**config.mk**
```make
export PLATFORM = asap7
export DESIGN_NAME = duty_seq
export DESIGN_NICKNAME = d
export VERILOG_FILES = /design/src/rtl/duty_seq_pkg.sv /design/src/rtl/zDutyRam.sv /design/src/rtl/duty_seq.sv
export SDC_FILE = /design/constraint.sdc
export NUM_CORES = 2
export LEC_CHECK = 0
export BUFFER_PORTS_ARGS = -buffer_cell BUFx2_ASAP7_75t_R
export CAP_MARGIN = 40
export CELL_PAD_IN_SITES_DETAIL_PLACEMENT = 2
export CELL_PAD_IN_SITES_GLOBAL_PLACEMENT = 2
export CORE_MARGIN = 1
export CORE_UTILIZATION = 45
export CORNER = TC
export CTS_BUF_LIST = BUFx8_ASAP7_75t_R
export CTS_CLUSTER_SIZE = 30
export DETAILED_ROUTE_END_ITERATION = 12
export GPL_TIMING_DRIVEN = 0
export PLACE_DENSITY_LB_ADDON = 0.15
export SLEW_MARGIN = 20
export SYNTH_ARGS = -nofsm -noshare
export SYNTH_HDL_FRONTEND = slang
export SYNTH_HIERARCHICAL = 1
export SYNTH_MINIMUM_KEEP_SIZE = 0
export SYNTH_SLANG_ARGS = --single-unit
```
**constraint.sdc**
```tcl
# times in ps, capacitances in fF
create_clock -name clk -period 1460 [get_ports clk]
set_input_delay 73 -clock clk [delete_from_list [all_inputs] [get_ports clk]]
set_output_delay 73 -clock clk [all_outputs]
set_load 5 [all_outputs]
```
**src/rtl/duty_seq_pkg.sv**
```systemverilog
// Shared definitions for the duty-cycle sequencer: logic levels, gain format
// and the sequencer state encoding.
package duty_seq_pkg;

  localparam logic HIGH = 1'b1;
  localparam logic LOW  = 1'b0;
  localparam logic ON   = 1'b1;
  localparam logic OFF  = 1'b0;

  // Gain is unsigned Q1.7: 128 represents unity.
  localparam int GAIN_W     = 8;
  localparam int GAIN_SHIFT = 7;

  typedef enum logic [1:0] {
    ST_IDLE  = 2'd0,
    ST_PRIME = 2'd1,
    ST_LOAD  = 2'd2,
    ST_RUN   = 2'd3
  } state_t;

endpackage

```
**src/rtl/zDutyRam.sv**
```systemverilog
// Duty table: synchronous write, registered read; a same-address write and
// read in one cycle returns the previous contents.
module zDutyRam #(
  parameter int pWIDTH = 10,
  parameter int pAW    = 7
) (
  input  logic              clk,
  input  logic              wr_en,
  input  logic [pAW-1:0]    wr_addr,
  input  logic [pWIDTH-1:0] wr_data,
  input  logic [pAW-1:0]    rd_addr,
  output logic [pWIDTH-1:0] rd_data
);

  logic [pWIDTH-1:0] mem [2**pAW];

  always_ff @(posedge clk) begin
    if (wr_en) mem[wr_addr] <= wr_data;
    rd_data <= mem[rd_addr];
  end

endmodule

```
**src/rtl/duty_seq.sv**
```systemverilog
// Table-driven duty sequencer: plays table entries to the PWM one per period,
// scaled by a Q1.7 gain and saturated at the PWM period.
module duty_seq
  import duty_seq_pkg::*;
#(
  parameter int pWIDTH = 10,
  parameter int pAW    = 7,
  parameter int pMAX   = 210
) (
  input  logic              clk,
  input  logic              rst,
  input  logic              en,
  input  logic              end_tick,
  input  logic [pAW-1:0]    len,
  input  logic [GAIN_W-1:0] gain,
  input  logic              wr_en,
  input  logic [pAW-1:0]    wr_addr,
  input  logic [pWIDTH-1:0] wr_data,
  output logic [pWIDTH-1:0] cyc_duty,
  output logic [pAW-1:0]    index,
  output logic              wrap_tick,
  output logic              busy
);

  localparam int PW = pWIDTH + GAIN_W;
  localparam logic [PW-1:0]     MAX_P = PW'(pMAX);
  localparam logic [pWIDTH-1:0] MAX_D = pWIDTH'(pMAX);

  function automatic logic [pWIDTH-1:0] sat(input logic [PW-1:0] prod);
    logic [PW-1:0] shifted;
    shifted = prod >> GAIN_SHIFT;
    if (shifted > MAX_P) return MAX_D;
    return shifted[pWIDTH-1:0];
  endfunction

  state_t            state, state_nxt;
  logic              advance;
  logic              wrap;
  logic              load_fire;
  logic [pAW-1:0]    idx_next;
  logic [pAW-1:0]    rd_addr;
  logic [pWIDTH-1:0] rd_data;
  logic [PW-1:0]     prod_p0;
  logic              vld_p0;

  zDutyRam #(.pWIDTH(pWIDTH), .pAW(pAW)) u_ram (
    .clk     (clk),
    .wr_en   (wr_en),
    .wr_addr (wr_addr),
    .wr_data (wr_data),
    .rd_addr (rd_addr),
    .rd_data (rd_data)
  );

  always_comb begin
    state_nxt = state;
    advance   = LOW;
    case (state)
      ST_IDLE:  if (en) state_nxt = ST_PRIME;
      ST_PRIME: state_nxt = ST_LOAD;
      ST_LOAD:  state_nxt = ST_RUN;
      ST_RUN: begin
        if (end_tick) begin
          advance   = HIGH;
          state_nxt = ST_LOAD;
        end
      end
      default:  state_nxt = ST_IDLE;
    endcase
    if (!en) begin
      state_nxt = ST_IDLE;
      advance   = LOW;
    end
  end

  // A lowered len below the current index still wraps because of the >= test.
  assign wrap      = advance && (index >= len);
  assign idx_next  = wrap ? '0 : index + 1'b1;
  assign rd_addr   = advance ? idx_next : index;
  assign load_fire = (state == ST_LOAD) && en;
  assign busy      = (state != ST_IDLE);

  always_ff @(posedge clk) begin
    if (rst) begin
      state     <= ST_IDLE;
      index     <= '0;
      wrap_tick <= LOW;
      vld_p0    <= OFF;
      cyc_duty  <= '0;
    end else begin
      state     <= state_nxt;
      wrap_tick <= wrap;
      vld_p0    <= load_fire ? ON : OFF;
      if (!en) begin
        index    <= '0;
        cyc_duty <= '0;
      end else begin
        if (advance) index <= idx_next;
        if (vld_p0) cyc_duty <= sat(prod_p0);
      end
    end
  end

  // p0: table word times gain, one cycle after the registered read lands
  always_ff @(posedge clk) begin
    if (load_fire) prod_p0 <= {{GAIN_W{1'b0}}, rd_data} * {{pWIDTH{1'b0}}, gain};
  end

endmodule
```
**asap7_excerpts/config.mk**
```make
# From asap7/config.mk (excerpt)
# A value set with ?= is a default, which the design's own settings replace.
export DONT_USE_CELLS          = *x1p*_ASAP7* *xp*_ASAP7*
export DONT_USE_CELLS          += SDF* ICG*
export IO_PLACER_H             ?= M4
export IO_PLACER_V             ?= M5
export PLACE_DENSITY ?= 0.60
export MIN_ROUTING_LAYER       ?= M2
export MIN_CLK_ROUTING_LAYER   ?= M4
export MAX_ROUTING_LAYER       ?= M7
```
**asap7_excerpts/tech.lef**
```lef
# From asap7/lef/asap7_tech_1x_201209.lef (excerpt)
LAYER M2
  TYPE ROUTING ;
  DIRECTION HORIZONTAL ;
  WIDTH 0.018 ;
  PITCH 0.045 0.036 ;
END M2
LAYER M3
  TYPE ROUTING ;
  DIRECTION VERTICAL ;
  PITCH 0.036 ;
  WIDTH 0.018 ;
END M3
LAYER M4
  TYPE ROUTING ;
  DIRECTION HORIZONTAL ;
  PITCH 0.048 ;
  WIDTH 0.024 ;
END M4
LAYER M5
  TYPE ROUTING ;
  DIRECTION VERTICAL ;
  PITCH 0.048 ;
  WIDTH 0.024 ;
END M5
LAYER M6
  TYPE ROUTING ;
  DIRECTION HORIZONTAL ;
  PITCH 0.064 ;
  WIDTH 0.032 ;
END M6
LAYER M7
  TYPE ROUTING ;
  DIRECTION VERTICAL ;
  PITCH 0.064 ;
  WIDTH 0.032 ;
  TYPE ROUTING ;
  DIRECTION VERTICAL ;
END M7
# From asap7/lef/asap7sc7p5t_28_R_1x_220121a.lef (excerpt)
SITE asap7sc7p5t
  CLASS CORE ;
  SIZE 0.054 BY 0.270 ;
END asap7sc7p5t
```
**asap7_excerpts/setRC.tcl**
```tcl
# From asap7/setRC.tcl (excerpt)
# kohm/um and fF/um, for estimates until the routed wires are extracted.
set_layer_rc -layer M2 -resistance 4.62311E-02 -capacitance 1.84542E-01
set_layer_rc -layer M3 -resistance 3.63251E-02 -capacitance 1.53955E-01
set_layer_rc -layer M4 -resistance 2.03083E-02 -capacitance 1.89434E-01
set_layer_rc -layer M5 -resistance 1.93005E-02 -capacitance 1.71593E-01
set_layer_rc -layer M6 -resistance 1.18619E-02 -capacitance 1.76146E-01
set_layer_rc -layer M7 -resistance 1.25311E-02 -capacitance 1.47030E-01
set_wire_rc -signal -resistance 3.23151E-02 -capacitance 1.73323E-01
set_wire_rc -clock -resistance 5.13971E-02 -capacitance 1.44549E-01
```
**asap7_excerpts/cells.lib**
```liberty
/* Excerpt of the cell library that the flow read, with its values unchanged. It holds, for a
   selection of cell families, the type with the most total area after synthesis. Some cells of the
   worst setup path after synthesis are included. Some of that path's arcs have their delay table,
   in full. Of an arc's conditions, only those that set its delay on the path are kept. The other
   tables are samples, cut to their first index points. All files have the units and conditions of
   the first. Everything else is left out. */
/* asap7/lib/NLDM/asap7sc7p5t_AO_RVT_TT_nldm_211120.lib.gz */
library (asap7sc7p5t_AO_RVT_TT_nldm_211120) {
  delay_model : table_lookup;
  capacitive_load_unit (1,ff);
  leakage_power_unit : "1pW";
  time_unit : "1ps";
  voltage_unit : "1V";
  input_threshold_pct_fall : 50;
  input_threshold_pct_rise : 50;
  nom_temperature : 25;
  nom_voltage : 0.7;
  output_threshold_pct_fall : 50;
  output_threshold_pct_rise : 50;
  slew_lower_threshold_pct_fall : 10;
  slew_lower_threshold_pct_rise : 10;
  slew_upper_threshold_pct_fall : 90;
  slew_upper_threshold_pct_rise : 90;
  operating_conditions (PVT_0P7V_25C) {
    process : 1;
    temperature : 25;
    voltage : 0.7;
  }
  lu_table_template (delay_template_7x7_x1) {
    variable_1 : input_net_transition;
    variable_2 : total_output_net_capacitance;
  }
  power_lut_template (power_template_7x7_x1) {
    variable_1 : input_transition_time;
    variable_2 : total_output_net_capacitance;
  }
  cell (AO21x1_ASAP7_75t_R) {
    area : 0.08748;
    leakage_power () {
      value : 121.333;
    }
    pin (Y) {
      direction : output;
      function : "(A1 * A2) + (B)";
      max_capacitance : 46.08;
      timing () {
        related_pin : "A2";
        timing_sense : positive_unate;
        timing_type : combinational;
        cell_rise (delay_template_7x7_x1) {
          index_1 ("5, 10, 20, 40, 80, 160, 320");
          index_2 ("0.72, 1.44, 2.88, 5.76, 11.52, 23.04, 46.08");
          values ( \
            "16.8038, 20.1051, 26.1078, 37.6107, 60.3662, 105.754, 196.461", \
            "18.3292, 21.6238, 27.6304, 39.1432, 61.905, 107.305, 198.041", \
            "21.2231, 24.5057, 30.5382, 42.0399, 64.8235, 110.225, 200.943", \
            "25.2341, 28.6033, 34.7902, 46.37, 69.168, 114.581, 205.303", \
            "30.7877, 34.2057, 40.339, 51.9906, 75.0325, 120.461, 211.18", \
            "38.0617, 41.5957, 47.7751, 59.34, 82.2048, 127.989, 218.891", \
            "47.2921, 51.3045, 57.6855, 69.2553, 92.0466, 137.555, 229.176" \
          );
        }
      }
      internal_power () {
        related_pin : "B";
        when : "(!A1 * !A2)";
        rise_power (power_template_7x7_x1) {
          index_1 ("5, 10, 20");
          index_2 ("0.72, 1.44");
          values ( \
            "0.101072, 0.105126", \
            "0.096912, 0.100737", \
            "0.092836, 0.0960597" \
          );
        }
      }
    }
    pin (A1) {
      direction : input;
      capacitance : 0.556025;
    }
    pin (A2) {
      direction : input;
      capacitance : 0.57002;
    }
    pin (B) {
      direction : input;
      capacitance : 0.570737;
    }
  }
}
/* asap7/lib/NLDM/asap7sc7p5t_OA_RVT_TT_nldm_211120.lib.gz */
library (asap7sc7p5t_OA_RVT_TT_nldm_211120) {
  lu_table_template (delay_template_7x7_x1) {
    variable_1 : input_net_transition;
    variable_2 : total_output_net_capacitance;
  }
  cell (OA221x2_ASAP7_75t_R) {
    area : 0.23328;
    pin (Y) {
      direction : output;
      function : "(A1 * B1 * C) + (A1 * B2 * C) + (A2 * B1 * C) + (A2 * B2 * C)";
      max_capacitance : 92.16;
      timing () {
        related_pin : "B2";
        timing_sense : positive_unate;
        timing_type : combinational;
        when : "(A1 * !A2 * !B1 * C)";
        cell_fall (delay_template_7x7_x1) {
          index_1 ("5, 10, 20, 40, 80, 160, 320");
          index_2 ("1.44, 2.88, 5.76, 11.52, 23.04, 46.08, 92.16");
          values ( \
            "32.0267, 35.9679, 42.2713, 52.9196, 72.3416, 110.054, 185.083", \
            "33.2844, 37.223, 43.5276, 54.1776, 73.6029, 111.316, 186.346", \
            "36.1546, 40.0827, 46.3797, 57.0329, 76.4609, 114.177, 189.206", \
            "42.814, 46.7238, 53.0235, 63.6782, 83.1213, 120.849, 195.88", \
            "54.1271, 58.2492, 64.7143, 75.5545, 95.0498, 132.74, 207.763", \
            "70.3056, 74.7791, 81.598, 92.6935, 112.497, 150.444, 225.565", \
            "93.8302, 98.8382, 106.383, 117.947, 138.058, 175.977, 251.351" \
          );
        }
      }
    }
    pin (A1) {
      direction : input;
      capacitance : 0.866054;
    }
    pin (A2) {
      direction : input;
      capacitance : 0.928107;
    }
    pin (B1) {
      direction : input;
      capacitance : 0.847594;
    }
    pin (B2) {
      direction : input;
      capacitance : 0.912555;
    }
    pin (C) {
      direction : input;
      capacitance : 0.898124;
    }
  }
}
/* asap7/lib/NLDM/asap7sc7p5t_SEQ_RVT_TT_nldm_220123.lib */
library (asap7sc7p5t_SEQ_RVT_TT_nldm_220123) {
  power_lut_template (passive_power_template_7x1) {
    variable_1 : input_transition_time;
  }
  cell (DFFHQNx1_ASAP7_75t_R) {
    area : 0.2916;
    leakage_power () {
      value : 229.737;
    }
    pin (QN) {
      direction : output;
      function : "IQN";
      max_capacitance : 46.08;
    }
    pin (CLK) {
      direction : input;
      capacitance : 0.474736;
      internal_power () {
        when : "(!D * !QN)";
        fall_power (passive_power_template_7x1) {
          index_1 ("5, 10");
          values ( \
            "0.573837, 0.570405" \
          );
        }
      }
    }
    pin (D) {
      direction : input;
      capacitance : 0.558822;
    }
    ff (IQN,IQNN) {
      clocked_on : "CLK";
      next_state : "!D";
    }
  }
}
/* asap7/lib/NLDM/asap7sc7p5t_SIMPLE_RVT_TT_nldm_211120.lib.gz */
library (asap7sc7p5t_SIMPLE_RVT_TT_nldm_211120) {
  cell (NOR2x1_ASAP7_75t_R) {
    area : 0.08748;
    leakage_power () {
      value : 82.0628;
    }
    pin (Y) {
      direction : output;
      function : "(!A * !B)";
      max_capacitance : 46.08;
    }
    pin (A) {
      direction : input;
      capacitance : 1.00136;
    }
    pin (B) {
      direction : input;
      capacitance : 1.01718;
    }
  }
}
```
======== The excerpt's cells in the synthesized netlist ========
instances and area
  cell type                      count  area of all instances (um2)
  DFFHQNx1                       1320   384.912
  AO21x1                         1218   106.551
  NOR2x1                         926    81.006
  OA221x2                        1      0.233
  types not in the excerpt (43)  3806   350.766
  total                          7271   923.468

======== Worst setup path after synthesis, arc by arc ========
No wires, ideal clock.
launch
  path type ............................... input to register
  input arrival ........................... 73.0 ps
arcs
  cell type  timing arc  edge in and out  slew at the input (ps)  output load (fF)  arc delay (ps)  output arrival (ps)
  BUFx2      A -> Y      fall -> fall     0.0                     4.93              23.5            96.5
  AND2x2     A -> Y      fall -> fall     20.9                    2.00              26.9            123.5
  FAx1       B -> CON    fall -> rise     11.9                    0.62              21.8            145.3
  INVx1      A -> Y      rise -> fall     32.8                    2.00              18.6            163.9
  FAx1       B -> CON    fall -> rise     20.9                    1.49              31.8            195.7
  FAx1       CON -> SN   rise -> fall     46.4                    1.43              24.3            219.9
  XOR2x2     A -> Y      fall -> rise     37.9                    2.00              43.1            263.1
  FAx1       B -> SN     rise -> fall     15.7                    2.03              64.8            327.8
  NOR2x1     B -> Y      fall -> rise     49.7                    1.44              21.8            349.7
  OA21x2     B -> Y      rise -> rise     27.1                    0.87              25.2            374.9
  AOI221x1   B1 -> Y     rise -> fall     10.1                    1.52              19.4            394.3
  MAJx2      C -> Y      fall -> fall     35.0                    2.06              37.0            431.3
  INVx1      A -> Y      fall -> rise     14.8                    1.49              13.6            444.9
  FAx1       CI -> CON   rise -> fall     17.0                    1.52              22.7            467.6
  MAJx2      A -> Y      fall -> fall     43.4                    1.86              38.5            506.1
  OA221x2    B2 -> Y     fall -> fall     14.4                    0.51              32.0            538.1
  OR2x2      A -> Y      fall -> fall     11.1                    2.48              27.4            565.6
  MAJx2      C -> Y      fall -> fall     14.7                    0.59              28.0            593.5
  OA22x2     A2 -> Y     fall -> fall     11.0                    1.79              27.2            620.8
  AO211x2    B -> Y      fall -> fall     14.0                    0.54              23.8            644.5
  AND3x1     B -> Y      fall -> fall     7.7                     0.84              15.9            660.5
  XNOR2x2    B -> Y      fall -> rise     9.1                     0.57              27.5            687.9
  AO21x1     A2 -> Y     rise -> rise     8.9                     0.56              17.3            705.2
at the end point
  arrival ................................. 705.2 ps
  required time ........................... 1440.0 ps
  setup slack ............................. 734.8 ps

==> results.md <==
Status:
- The run finished with clean final reports.

Critical path:
- The worst setup path is captured at a register.
- The largest single stage delay on the critical path is 70 ps.
- The slowest stage of the critical path is the BUFx2 cell.
- For the worst setup path, the data arrival time is 899 ps.
- The signal on the critical path passes through OA211x2 -> AO21x1 -> MAJx2 -> MAJx2 -> MAJx2 -> MAJx2 -> MAJx2 -> OR2x6 -> BUFx6f -> AND2x2 -> BUFx6f -> BUFx6f -> BUFx2 -> BUFx2 -> OA211x2 -> AOI211x1 -> OR3x1 -> AND2x2 -> AO21x1 -> AND4x1.
- Among the stages of the critical path, the cell type that occurs most often is MAJx2.
- The worst setup path is of the register to register kind.
- The required time at the worst-slack endpoint is 1552 ps.
- The gate family responsible for the most delay along the worst path is buffers and inverters.
- The biggest fanout along the worst timing path is 10.
- STA classifies the critical path startpoint as a register.
- The number of buffers and inverters on the critical path is 5.

GRT:
- The routing layer with the top usage in global route is M2.
- The via count of the first global-routing pass is 65300.
- In the global route stage, M3 resource usage came out at 0.411.
- After global routing the overflow that remains totals 0.
- Entering global routing, the biggest net connects 17 pins.
- The global-route usage over all layers is 0.220.
- For this run, global-route usage on M4 was measured as 0.134.
- In the global route stage, M2 resource usage came out at 0.460.
- The first global-routing pass estimated 54000 µm of wire.

Logic synthesis:
- Synthesis instantiated 47 different standard cells from the library.
- The synthesized instance count is 7271.
- The area of the mapped netlist is 923 µm².
- The number of synthesized register bits is 1320.
- The most instantiated flip-flop cell in the synthesis netlist is DFFHQNx1.
- The fraction of synthesis flops using an asynchronous set or reset pin is 0.
- The average cell area after synthesis is 0.127 µm².
- The count of yosys warnings during synthesis is 33.
- Of the synthesized area, sequential elements account for 0.417.

Routing:
- In this run, the number of DRC markers left after iteration 0 of detailed routing was 1615.
- The total via count in the routed design is 78000.
- The first-pass iteration count of the detailed router is 8.
- Dividing the detail-routed via count by the number of cells gives 9.73.
- Dividing the detail-routed wire length by the instance count gives 5.27 µm.
- After detailed routing, the total wire length is 42300 µm.
- The final routed DRC violation total is 0.
- The number of nets with antenna violations after routing is 0.

STA:
- The maximum clock rate is 1240 MHz.
- The final-layout setup total negative slack is 0 ps.
- Setup violations remaining at the end of the flow were counted as 0.
- The ratio of final minimum period to clock period is 0.553.
- The hold violation total from the final report is 0.
- The count of final max-slew check failures is 0.
- The max-slew headroom at the worst pin is 0.520.
- The shortest clock period the worst path allows after layout is 807 ps.
- Setup repair after global routing left no endpoint under its margin.
- The tightest hold path in the finished design has a slack of 15.2 ps.
- At the pin with the least slew margin, the transition time is 153 ps.
- The clock arrives with 9.01 ps of skew.

Power and ir drop:
- The leakage power is 930 nW.
- The worst ir drop on vdd is 796 µV.
- The power per cell area is 2780 nW/µm².

Final layout:
- The fraction of final layout cells sized beyond drive strength 1 is 0.308.
- The number of diodes added for antenna fixing is 0.
- The final-stage net count is 7564.
- The number of filler cells placed in the layout is 13300.
- With fillers left out, the area of the finished cells amounts to 980 µm².
- The synthesis-to-finish area growth is 6.07%.
- The library cells used most frequently in the layout, excluding fill and tap cells, are DFFHQNx1, AO21x1, NOR2x1.
- Leaving out fill and tap cells, the most frequent cell in the layout is DFFHQNx1.
- The multi-input combinational cells in the finished layout cover a total of 468 µm².
- The register area is 385 µm².
- Once layout is complete, the utilization of the core stands at 0.480.

Clock network:
- The buffer levels on the longest clock path is 3.
- The cell at the root of the clock tree is BUFx8.
- The setup fix buffers added after clock tree synthesis is 0.
- The post-cts hold buffer count is 8.
- The TritonCTS buffer count is 165.
- Gates resized during post-CTS repair numbered 0.
- For the worst-skew pair, the clock arrives at the later sink with an insertion delay of 118 ps.
- CTS built an H-tree with a depth of 4.
- Clock-pin slew was measured on the worst setup and hold paths at 16 ps.
- The number of clock sinks seen by CTS is 1320.
- The TritonCTS clock tree is built.

Placed design:
- After legalization and detailed placement, the total HPWL measured 29200 µm.
- The final RePlAce weighted congestion is 0.693.
- Port buffering added 36 buffers.
- After detailed placement, the total cell area comes to 938 µm².

Floorplanning:
- The die is 47.3 µm wide.
- The chip height is 47.3 µm.
- The number of placement rows is 167.
- For this configuration, the core starts out at a cell density of 0.453.
- The area of the core is 2040 µm².
- The die covers 2240 µm².
- In this run the count of I/O pins placed on the die edge is 56.

Run:
- The max-cap violation count is 0.

Min path:
- The path class of the tightest hold or removal check is input port to register.
-- cell type report --
cell class | count | share of cell area
tap | 418 | 0.0124
timing repair buffer | 44 | 0.00327
tie | 2 | 0.0000893
sequential | 1320 | 0.393
buffer | 692 | 0.0528
inverter | 437 | 0.0195
clock buffer | 202 | 0.0361
clock inverter | 88 | 0.00540
multi-input combinational | 4821 | 0.477
-- cells in the mapped netlist (2+ instances only) --
master / count / area share
DFFHQNx1: 1320 / 0.42
AO21x1: 1218 / 0.12
NOR2x1: 926 / 0.088
NAND2x1: 674 / 0.064
BUFx2: 642 / 0.051
OA211x2: 477 / 0.060
INVx1: 436 / 0.021
AND2x2: 333 / 0.032
OA21x2: 311 / 0.034
AND3x1: 204 / 0.019
OR2x2: 168 / 0.016
AOI211x1: 145 / 0.027
OR4x1: 120 / 0.013
OR3x1: 56 / 0.0053
FAx1: 44 / 0.0097
BUFx3: 39 / 0.0037
XNOR2x2: 26 / 0.0045
MAJx2: 16 / 0.0023
XOR2x2: 15 / 0.0026
AND4x1: 14 / 0.0015
OAI21x1: 13 / 0.0016
AOI21x1: 11 / 0.0014
OA33x2: 11 / 0.0017
BUFx6f: 7 / 0.0011
OAI22x1: 6 / 0.00095
AO221x1: 5 / 0.00079
BUFx4f: 4 / 0.00051
XNOR2x1: 4 / 0.00076
AND2x4: 3 / 0.00047
AO33x2: 3 / 0.00047
AOI22x1: 2 / 0.00032
OA22x2: 2 / 0.00032
OA31x2: 2 / 0.00047
-- metal layers --
layer | routed length (µm) | vias to the layer above
M2 | 13600 | 44500
M7 | 74 | -
M1 | - | 24600
M4 | 7620 | 1201
M6 | 130 | 11
M3 | 18600 | 7636
M5 | 2360 | 96
-- cells by family (layout without fill, tap and decap cells) --
kind of cell / after synthesis / in the layout / share of synthesized area
XOR/XNOR: 45 / 45 / 0.00788
adder cells (fa/ha/maj): 60 / 60 / 0.0120
buffers and inverters: 1129 / 1463 / 0.0767
other: 1 / 2 / 0.0000474
flip-flops: 1320 / 1320 / 0.417
AND/OR/NAND/NOR: 2505 / 2505 / 0.240
AO/OA/AOI/OAI: 2211 / 2211 / 0.247
-- state kept, by name (all words and copies together), names as in the netlist --
register	flops
u_ram/mem	1280
index	7
u_ram/rd_data	10
wrap_tick	1
cyc_duty	8
vld_p0	1
state	2
prod_p0	11
-- path summary, 6_finish.rpt --
kind,startpoint,to,slack [ps],cells after the start
max,index[1],u_ram/rd_data[8],653,20
min,end_tick,state[0],15,5
max reg2reg,index[1],u_ram/rd_data[8],653,20
min reg2reg,prod_p0[17],prod_p0[17],53,1
-- power breakdown --
group	switching (mW)	leakage [nW]	internal (mW)	total (mW)
Combinational	0.193	587	0.242	0.435
Clock	0.418	52.2	0.480	0.898
Sequential	0.103	291	1.29	1.39
-- worst min-delay path: stages --
cell and delay, ps:
BUFx2 13, BUFx2 16, INVx1 7, AO21x1 18, AND2x2 18
-- stage by stage --
stage	cells	power [mW]	setup WS, ps
after floorplan	7272	1.78	735
after global placement	7726	1.84	658
after detailed placement	7726	1.85	646
after CTS	8024	2.71	661
after global routing	8024	2.77	633
final	8024	2.73	653
(Power assumes the default switching activity.)
